$ cat config.mk
export PLATFORM = ihp-sg13g2
export DESIGN_NAME = vga_sync_gen
export DESIGN_NICKNAME = d
export VERILOG_FILES = /design/src/rtl/vga_sync_gen.sv
export SDC_FILE = /design/constraint.sdc
export NUM_CORES = 1
export LEC_CHECK = 0
export BUFFER_PORTS_ARGS = -buffer_cell sg13g2_buf_4
export CAP_MARGIN = 20
export CORE_UTILIZATION = 35
export CTS_BUF_LIST = sg13g2_buf_2 sg13g2_buf_4 sg13g2_buf_8
export CTS_CLUSTER_DIAMETER = 60
export CTS_CLUSTER_SIZE = 5
export DETAILED_ROUTE_END_ITERATION = 10
export PLACE_DENSITY = 0.56
export SLEW_MARGIN = 30
export SYNTH_ARGS = -nofsm -noshare
export SYNTH_HDL_FRONTEND = slang
export SYNTH_SLANG_ARGS = --single-unit
export TNS_END_PERCENT = 100
$ cat constraint.sdc
create_clock -name i_Clk -period 1.7 [get_ports i_Clk]
set_input_delay 0.34 -clock i_Clk [delete_from_list [all_inputs] [get_ports i_Clk]]
set_output_delay 0.34 -clock i_Clk [all_outputs]
set_load 0.02 [all_outputs]
$ cat src/rtl/vga_sync_gen.sv
// VGA timing generator: column/row counters, active-region flags, connector syncs,
// end-of-frame pulse and a game tick every FRAMES_PER_TICK enabled frames.
module vga_sync_gen #(
  parameter int unsigned TOTAL_COLS      = 800,
  parameter int unsigned TOTAL_ROWS      = 525,
  parameter int unsigned ACTIVE_COLS     = 640,
  parameter int unsigned ACTIVE_ROWS     = 480,
  parameter int unsigned FRONT_PORCH_H   = 16,
  parameter int unsigned SYNC_H          = 96,
  parameter int unsigned BACK_PORCH_H    = 48,
  parameter int unsigned FRONT_PORCH_V   = 10,
  parameter int unsigned SYNC_V          = 2,
  parameter int unsigned BACK_PORCH_V    = 33,
  parameter int unsigned FRAMES_PER_TICK = 30
) (
  input  logic       i_Clk,
  input  logic       i_Reset_n,
  input  logic       i_Tick_En,
  input  logic       i_Tick_Clr,
  output logic       o_HSync,
  output logic       o_VSync,
  output logic       o_VGA_HSync,
  output logic       o_VGA_VSync,
  output logic [9:0] o_Col_Count,
  output logic [9:0] o_Row_Count,
  output logic       o_Frame_End,
  output logic       o_Game_Tick
);

  localparam int unsigned CW           = 10;
  localparam int unsigned FW           = 6;
  localparam int unsigned H_SYNC_START = ACTIVE_COLS + FRONT_PORCH_H;
  localparam int unsigned H_SYNC_END   = H_SYNC_START + SYNC_H;
  localparam int unsigned V_SYNC_START = ACTIVE_ROWS + FRONT_PORCH_V;
  localparam int unsigned V_SYNC_END   = V_SYNC_START + SYNC_V;

  // Elaboration-time sanity checks on the timing parameters
  if (ACTIVE_COLS + FRONT_PORCH_H + SYNC_H + BACK_PORCH_H != TOTAL_COLS) begin : g_bad_h
    $error("vga_sync_gen: horizontal timing does not sum to TOTAL_COLS");
  end
  if (ACTIVE_ROWS + FRONT_PORCH_V + SYNC_V + BACK_PORCH_V != TOTAL_ROWS) begin : g_bad_v
    $error("vga_sync_gen: vertical timing does not sum to TOTAL_ROWS");
  end
  if (FRAMES_PER_TICK < 1 || FRAMES_PER_TICK > 63) begin : g_bad_fpt
    $error("vga_sync_gen: FRAMES_PER_TICK must be 1..63");
  end

  logic [CW-1:0] col_nxt;
  logic [CW-1:0] row_nxt;
  logic [FW-1:0] frame_cnt;
  logic [FW-1:0] frame_cnt_nxt;
  logic          tick_nxt;

  // Next pixel position; all outputs are decoded from it so they align with the counts
  always_comb begin
    col_nxt = o_Col_Count + CW'(1);
    row_nxt = o_Row_Count;
    if (o_Col_Count == CW'(TOTAL_COLS - 1)) begin
      col_nxt = '0;
      if (o_Row_Count == CW'(TOTAL_ROWS - 1)) begin
        row_nxt = '0;
      end else begin
        row_nxt = o_Row_Count + CW'(1);
      end
    end
  end

  // Frame counter: clear beats increment; the tick lands on the first pixel of the next frame
  always_comb begin
    frame_cnt_nxt = frame_cnt;
    tick_nxt      = 1'b0;
    if (i_Tick_Clr) begin
      frame_cnt_nxt = '0;
    end else if (o_Frame_End && i_Tick_En) begin
      if (frame_cnt == FW'(FRAMES_PER_TICK - 1)) begin
        frame_cnt_nxt = '0;
        tick_nxt      = 1'b1;
      end else begin
        frame_cnt_nxt = frame_cnt + FW'(1);
      end
    end
  end

  always_ff @(posedge i_Clk or negedge i_Reset_n) begin
    if (!i_Reset_n) begin
      o_Col_Count <= '0;
      o_Row_Count <= '0;
      frame_cnt   <= '0;
      o_HSync     <= 1'b1;
      o_VSync     <= 1'b1;
      o_VGA_HSync <= 1'b1;
      o_VGA_VSync <= 1'b1;
      o_Frame_End <= 1'b0;
      o_Game_Tick <= 1'b0;
    end else begin
      o_Col_Count <= col_nxt;
      o_Row_Count <= row_nxt;
      frame_cnt   <= frame_cnt_nxt;
      o_HSync     <= (col_nxt < CW'(ACTIVE_COLS));
      o_VSync     <= (row_nxt < CW'(ACTIVE_ROWS));
      o_VGA_HSync <= !((col_nxt >= CW'(H_SYNC_START)) && (col_nxt < CW'(H_SYNC_END)));
      o_VGA_VSync <= !((row_nxt >= CW'(V_SYNC_START)) && (row_nxt < CW'(V_SYNC_END)));
      o_Frame_End <= (col_nxt == CW'(TOTAL_COLS - 1)) && (row_nxt == CW'(TOTAL_ROWS - 1));
      o_Game_Tick <= tick_nxt;
    end
  end

endmodule

# After elaboration in Yosys (flattened, before gate mapping)
# Cells that the tools add are included.
# word_totals
in_bits	4
regBits	32
# classes
addsub	3
n_mux	9
magnitude_cmp	6
n_reduce_logical	7
n_eq_ne	5
# op_table
cell	count
== test 10 bit (second input constant)	4
2-to-1 mux 10 bit	3
adder 10 x 1 -> 10 bit (second input constant)	2
< comparator 10 bit (second input constant)	2
< comparator 10 x 9 -> 1 bit (second input constant)	2
2-to-1 mux 6 bit	3
>= comparator 10 bit (second input constant)	1
>= comparator 10 x 9 -> 1 bit (second input constant)	1
adder 6 x 1 -> 6 bit (second input constant)	1
== test 6 x 5 -> 1 bit (second input constant)	1
logical AND 1 bit	4
2-to-1 mux 1 bit	3
logical NOT 1 bit	2
nonzero test 2 bit	1

# Longest topological paths before layout
# Gate-level depths: netlist (run 1).
# logic_depth
depth_word	6
ltp_mapped	7
ltp_nobuf	5

# Least setup slack after synthesis (run 1)
# No wires, ideal clock.
# synth_path
path_type	register to register
startpoint	reg o_Col_Count[1]
endpoint	reg o_VGA_VSync
setup_ns	0.138
t_arrival_ns	1.262
path_stages_with_launch	6
slack_ns	0.299
n_path_buf	0
cell_sequence	dfrbpq_1 -> and4_1 -> nand3_1 -> nor4_1 -> mux2_1 -> nor4_1
# synth_between
elab_chain_cells	5
word_cells_on_any_way	6
classes_between	order compare: 2; eq/ne: 1; mux: 1; reduce/logical: 2
# synth_rtl
element	line	text
start: declaration	24	output logic [9:0] o_Col_Count,
start signal: assignment	96	o_Col_Count <= col_nxt;
== test 10 bit (*)	58	if (o_Col_Count == CW'(TOTAL_COLS - 1)) begin
2-to-1 mux 10 bit (*)	58	
>= comparator 10 x 9 -> 1 bit / < comparator 10 x 9 -> 1 bit (equally long branches)	102	o_VGA_VSync <= !((row_nxt >= CW'(V_SYNC_START)) && (row_nxt < CW'(V_SYNC_END)));
logical AND 1 bit (*)	102	
logical NOT 1 bit (*)	102	
end signal: assignment	102	
end: declaration	23	output logic o_VGA_VSync,
# Mark *: on every way between the ends. The rest lies on a longest branch, timed or not.
# A chain may end at the register's enable or synchronous reset.

# Worst setup path after layout (run 1)
# Ends and elaborated chain as after synthesis.

==> results.txt, run 1 <==
The number of buffers on the longest clock path is 2. The commonest cells after synthesis are 32 x sg13g2_dfrbpq_1, 17 x sg13g2_nor2_1, 15 x sg13g2_inv_1. The share of the clock period used by the worst path is 0.822. Ranked by total cell area, the synthesized netlist is headed by sg13g2_dfrbpq_1 51%, sg13g2_xnor2_1 4.7%, sg13g2_nor2_1 4.0%. For this run, the number of Yosys warnings is 1. The synthesized netlist contains 29 unique library cells. The data required time of the critical path came out at 1.78 ns. The number of endpoints with negative hold slack in the final report is 0. Setup repair after global routing left no endpoint under its margin. VDD sags by at most 2230 µV. The summed instance area of the synthesized netlist is 3090 µm². The height of the die is 129 µm. The area added between synthesis and finish came out at 18.1%.

The capturing point of the worst reg2reg path is o_VGA_VSync$_DFF_PN1_. The worst hold path begins at i_Tick_Clr. The routed wire length on Metal3 came out at 2.49 mm.

The number of fillers in the final layout came out at 522. The HPWL after detailed placement is 4.19 mm. The cell area after layout is 3650 µm². The routed design has 5.39 mm of wire. The worst hold path stage count came out at 2.

The routed layout has 1389 vias. The post-CTS resize count came out at 0. The most critical setup path has its startpoint at o_Col_Count[1]$_DFF_PN0_. The post-CTS clock slew at the launch and capture registers of the worst setup and hold paths came out at 0.04 ns. The total overflow left after global routing is 0. After clock tree synthesis, the flow added hold-fix buffers numbering 0. Entering global routing, the biggest net connects 9 pins.

The relative max-transition margin came out at 0.890. The worst setup path is captured at a register. The die area is 16600 µm².

The worst stage delay on the critical path is 0.28 ns. The standard cell area after detailed placement is 3520 µm². The sort of element at the start of the critical path is a register. The placeable core region came out at 8490 µm². The number of max-fanout violations in the final report was 0. The first-pass GRT wire length came out at 8.81 mm. Dividing the detail-routed wire length by the instance count gives 23.8 µm. The prevailing post-synth register cell is sg13g2_dfrbpq_1.

The total power is 1390 µW. The setup TNS came out at 0 ns. The cell sitting at the root of the clock tree is a sg13g2_buf_4. The transition time at the pin with the least slew margin is 0.276 ns. The share of synthesized area occupied by flip-flops and latches is 0.507. The largest driver fanout on the critical path came out at 7. The routed length on Metal2 is 2.87 mm.

The boundary pin count came out at 30. The final setup skew came out at 0.00296 ns. The path depth of the worst reg2reg path came out at 5. Across the whole layout, storage elements account for 1570 µm². Row generation in the floorplan step produced 24 rows. The fraction of post-synthesis cell area in the top cell type by area came out at 0.507. The via count of the first global-routing pass is 1441. The number of diodes added for antenna fixing came out at 0. The worst-skew pair later-pin latency came out at 0.22 ns. The count of state elements after synthesis came out at 32. The width of the die came out at 129 µm. The starting density of the core is 0.364.

The signal on the critical path passes through and4_1, nand3_1, nor4_1, mux2_1, nor4_1. The tightest min-delay check is of the in2reg type. The share of layout cells above drive strength 1 came out at 0.181.

The slowest stage of the critical path belongs to the cell sg13g2_nor4_1. The synthesized net count is 188. The leakage power of the design is 0.320 µW. Summing all multi-input logic gate instances after layout gives 1380 µm². The startpoint identified for the worst register-to-register timing path is o_Col_Count[1]$_DFF_PN0_. The H-tree was split into 3 levels. The detailed-routed wire length on Metal4 came out at 42 µm. The overall fraction of global-route tracks in use is 0.0489. The number of remaining DRC errors is 0. Hold timing on the final database bottoms out at a slack of 0.258 ns. In this run the tool buffered the top-level ports with 29 buffer cells. TritonCTS built the clock tree. The first detailed-routing pass ran for 4 iterations. The final layout contains 233 nets. The count of inserted tapcells is 0. Dividing the detail-routed via count by the number of cells gives 6.12. The clock buffer count from CTS is 9. The gate count after technology mapping is 184. The initial detailed-routing violation count came out at 33.

The mean area per synthesized cell came out at 16.8 µm². The pre-CTS worst setup slack is 0.315 ns. The flow ran to the end, and the final reports show no timing, DRC or antenna violations.

The number of pins with negative max-slew slack in the final report came out at 0. The arrival time reported for the critical path endpoint came out at 1.48 ns. The final weighted congestion in routability-driven placement is 0.468. The number of nets with antenna violations after detailed routing came out at 0. The most instantiated library cell after synthesis is sg13g2_dfrbpq_1. The most numerous cell type found on the critical path is sg13g2_nor4_1. The largest total area in the synthesized netlist belongs to sg13g2_dfrbpq_1. The maximum clock frequency is 716 MHz. The initial antenna violation count is 0. The worst hold path terminates at o_Game_Tick$_DFF_PN0_. In this run the power density over the cells is 381 nW/µm². The worst setup slack after layout is 0.303 ns. Max-cap violations in this run came to 0. The slack of the worst reg-to-reg path is 0.30 ns. The worst setup path is of the reg2reg kind. The buffer count from post-CTS setup fixing came out at 0. The number of clock sinks is 32. The minimum clock period came out at 1.40 ns. Setup violations remaining at the end of the flow were counted as 0.
worst max-delay path, delay by kind of cell, from the launching register on:
family | cells | cell delay, ns
AND/OR/NAND/NOR | 4 | 0.78
flip-flops | 1 | 0.26
multiplexers | 1 | 0.23
state kept, by name, indices dropped and copies added (netlist names):
| name | count |
|---|---|
| frame_cnt | 6 |
| o_Col_Count | 10 |
| o_Frame_End | 1 |
| o_Game_Tick | 1 |
| o_HSync | 1 |
| o_Row_Count | 10 |
| o_VGA_HSync | 1 |
| o_VGA_VSync | 1 |
| o_VSync | 1 |
power by group:
group | total (µW) | switching [µW] | internal [µW]
Clock | 364 | 170 | 193
Combinational | 18.1 | 12.5 | 5.48
Sequential | 1010 | 0.0000000000000284 | 1010
Total | 1390 | 183 | 1210
placed cells by master (no fill, tap or decap), types with 3 or more instances in the layout:
master           count
sg13g2_a21o_1        3
sg13g2_a21oi_1       5
sg13g2_and2_1        4
sg13g2_and3_1        3
sg13g2_buf_1        10
sg13g2_buf_4        38
sg13g2_dfrbpq_1     32
sg13g2_inv_1        15
sg13g2_mux2_1        3
sg13g2_nand2_1      12
sg13g2_nand2b_1      6
sg13g2_nand3_1       8
sg13g2_nand4_1       9
sg13g2_nor2_1       17
sg13g2_nor3_1        7
sg13g2_nor4_1        5
sg13g2_o21ai_1      12
sg13g2_or2_1         6
sg13g2_xnor2_1      10
sg13g2_xor2_1        8
worst max-delay path by stage:
stage,to,slack [ns],cells past startpoint
floorplan,o_VGA_VSync$_DFF_PN1_,0.30,5
global placement,o_VGA_VSync$_DFF_PN1_,0.31,6
detailed placement,o_VGA_VSync$_DFF_PN1_,0.32,5
CTS,o_VGA_VSync$_DFF_PN1_,0.30,5
global route,o_VGA_VSync$_DFF_PN1_,0.18,6
finish,o_VGA_VSync$_DFF_PN1_,0.30,5
metrics by stage:
stage / cells / utilization
after global placement: 218 / 0.415
after CTS: 227 / 0.430
after global routing: 227 / 0.430
after floorplan: 184 / -
after detailed placement: 218 / 0.415
final: 227 / 0.430
routing by layer:
layer	part of all wire	GRT usage
Metal2	0.53	0.123
Metal3	0.46	0.0777
Metal4	0.0078	0
Metal5	0	0
cells by family after synthesis:
family,share of synthesized area
and+or+nand+nor,0.269
DFF,0.507
AOI/OAI and AO/OA,0.0739
buffers and inverters,0.0475
xor gates and xnor gates,0.0845
muxes,0.0176
cell type report:
| type | count | share of cell area |
|---|---|---|
| inverter | 15 | 0.0224 |
| timing repair buffer | 39 | 0.135 |
| multi-input combinational | 132 | 0.377 |
| clock buffer | 9 | 0.0358 |
| sequential | 32 | 0.429 |
Note: power is estimated with default switching activity, not from simulation.
==> inputs of run 2 (changes only) <==
- clock period: 1.7 -> 1.3 ns (I/O delays scaled with it)
==> results.txt, run 2 (synthesized netlist as in run 1, its figures left out) <==
The detailed-routed wire length on Metal4 is 99 µm (+140%). The number of H-tree levels came out at 3 (unchanged). The number of diodes added for antenna fixing is 0 (unchanged). The overall fraction of global-route tracks in use came to 0.0512 (+0.00231). The proportion of power drawn by combinational gates came out at 0.012 (about the same). The utilization after layout came out at 0.475 (+0.0453).

The number of instances in the placed design came out at 237 (+8.7%). The number of nets in the layout came out at 269 (+15%). The HPWL after detailed placement came to 4.30 mm (+2.4%). The Metal3 routing resource usage after global routing was 0.0825 (+0.00484). The relative max-transition margin is 0.911 (+0.0209).

The share of the clock period used by the worst path was 0.956 (+0.135). The final weighted congestion in routability-driven placement came out at 0.468 (about the same). The standard cell area after detailed placement came to 3680 µm² (+4.5%). STA classifies the critical path startpoint as a register. The area added between synthesis and finish came out at 30.5%. The final wirelength came to 5.76 mm (+6.8%). The minimum clock period came to 1.24 ns (-0.153 ns). The post-CTS clock slew at the launch and capture registers of the worst setup and hold paths is 0.04 ns (about the same). The worst setup path is of the reg2reg kind. The largest driver fanout on the critical path is 6 (-1). The initial antenna violation count is 0 (unchanged). The initial detailed-routing violation count was 63 (+91%).

The transition time at the pin with the least slew margin came to 0.223 ns (-0.0523 ns). The count of inserted tapcells was 0 (unchanged). The worst-skew pair later-pin latency is 0.22 ns (about the same). In the final layout, the registers with the most flip-flops are o_Col_Count x10, o_Row_Count x10, frame_cnt x6. The Metal2 usage in global routing is 0.128 (+0.00431). The number of max-fanout violations in the final report is 0 (unchanged).

The first-pass GRT wire length came out at 9.15 mm (+3.9%). In the layout the commonest cells are 43 x sg13g2_buf_1, 38 x sg13g2_buf_4, 26 x sg13g2_dfrbpq_1. The number of remaining DRC errors came out at 0 (unchanged). The share of layout cells above drive strength 1 came to 0.226 (+0.0453). The mean number of vias per cell is 5.56 (-9.2%). The post-layout instance count excluding filler cells came out at 270 (+19%). The clock network fraction of total power came to 0.312 (+0.050).

The final count of negative-setup-slack endpoints came out at 0 (unchanged). The number of detailed-route iterations in the first pass is 4 (unchanged). The count of hold buffers inserted by post-cts repair is 0 (unchanged). The most congested layer reported by global routing is Metal2. The leakage power of the design came out at 0.298 µW (-6.9%). The maximum clock frequency came out at 804 MHz (+12%). The number of endpoints with negative hold slack in the final report came to 0 (unchanged).

The routed wire length on Metal3 is 2.55 mm (+2.7%). The final setup skew came out at 0.00442 ns (+0.00145 ns). The total of max-cap violations is 0 (unchanged).

The placeable core region came to 8490 µm² (unchanged). The internal power is 1680 µW (+39%). The aggregate global routing overflow is 0 (unchanged).

The routed wirelength normalized by instance count came to 21.3 µm (-10%). Leaving out fill and tap cells, the most frequent cell in the layout is sg13g2_buf_1. The tree is rooted in a sg13g2_buf_4. The cell area after layout is 4040 µm² (+11%).

The arrival time reported for the critical path endpoint came out at 1.33 ns (-0.15 ns). The pre-CTS worst setup slack came out at 0.0406 ns (-0.275 ns). The number of clock sinks came to 32 (unchanged). The worst setup slack after layout is 0.0566 ns (-0.247 ns). The maximum number of pins on one net before global-route repair is 9 (unchanged). The routed length on Metal2 is 3.11 mm (+8.4%). The die area is 16600 µm² (unchanged). The clock buffer count from CTS is 9 (unchanged). The worst supply voltage drop on vdd is 4440 µV (+99%). The number of buffers on the longest clock path is 2 (unchanged). The total vias in the final route is 1500 (+8.0%).

The register share of total power was 0.677 (-0.048). The net switching component of the power is 268 µW (+46%). The cell row count came out at 24 (unchanged).

The via count of the first global-routing pass is 1525 (+5.8%). The boundary pin count is 30 (unchanged). The run finished with clean final reports. The Metal4 layer usage reported by global route came out at 0 (unchanged). The power per unit of standard cell area came out at 483 nW/µm² (+27%). The number of pins with negative max-slew slack in the final report came out at 0 (unchanged). The height of the die is 129 µm (unchanged). The starting density of the core came out at 0.364 (unchanged).

The number of nets with antenna violations after detailed routing is 0 (unchanged). The fraction of power spent switching nets is 0.137 (+0.00567). The type of element capturing the critical path is a register. The setup TNS is 0 ns (unchanged).

The width of the die came out at 129 µm (unchanged). The data required time of the critical path came to 1.39 ns (-0.39 ns). The number of input and output port buffers inserted is 29 (unchanged). The slack of the worst reg-to-reg path is 0.06 ns (-0.25 ns). The path class of the tightest hold or removal check is in2reg. The clock tree from TritonCTS is done.
run 2: layout make-up:
cell class	count	area [µm²]
fill	513	4460
sequential	32	1580
timing repair buffer	75	760
inverter	15	81.6
multi-input combinational	132	1420
clock buffer	16	194
run 2: layer usage:
layer | part of all wire | vias to the layer above
Metal1 | - | 824
Metal2 | 0.54 | 654
Metal3 | 0.44 | 22
Metal4 | 0.017 | 0
Metal5 | 0 | -
run 2: what timing repair did:
item                                    4_1_cts  5_1_grt
endpoints found under the setup margin        0        3
setup buffers                                 0       18
resized for setup                             0        6
run 2: power by group through the flow:
stage	combinational, µW	sequential (µW)	clock [µW]
floorplan	2.27	1330	0
global placement	24.4	1330	0
detailed placement	23.9	1330	0
global route	26.3	1320	669
CTS	24.1	1320	626
finish	23.1	1320	607
run 2: through the flow:
step / hold WS [ns] / power (µW)
global route: 0.151 / 2010
global placement: 0.313 / 1360
CTS: 0.162 / 1970
detailed placement: 0.315 / 1360
finish: 0.172 / 1950
floorplan: 0.298 / 1340
run 2: worst max-delay path: stages (launching register included):
cell,delay [ns]
sg13g2_dfrbpq_1,0.22
sg13g2_or2_1,0.13
sg13g2_or4_1,0.28
sg13g2_or3_2,0.20
sg13g2_a21o_1,0.14
sg13g2_nor4_2,0.13
run 2: path summary, 6_finish.rpt:
kind                                     startpoint                       end  cells past startpoint
setup / recovery           o_Col_Count[6]$_DFF_PN0_     o_VGA_VSync$_DFF_PN1_                      5
hold / removal                           i_Tick_Clr     o_Game_Tick$_DFF_PN0_                      2
setup reg to reg           o_Col_Count[6]$_DFF_PN0_     o_VGA_VSync$_DFF_PN1_                      5
hold reg to reg            o_Row_Count[8]$_DFF_PN0_  o_Row_Count[8]$_DFF_PN0_                      1
max in group asynchronous                 i_Reset_n  o_Col_Count[4]$_DFF_PN0_                      2
min in group asynchronous                 i_Reset_n     o_Frame_End$_DFF_PN0_                      1
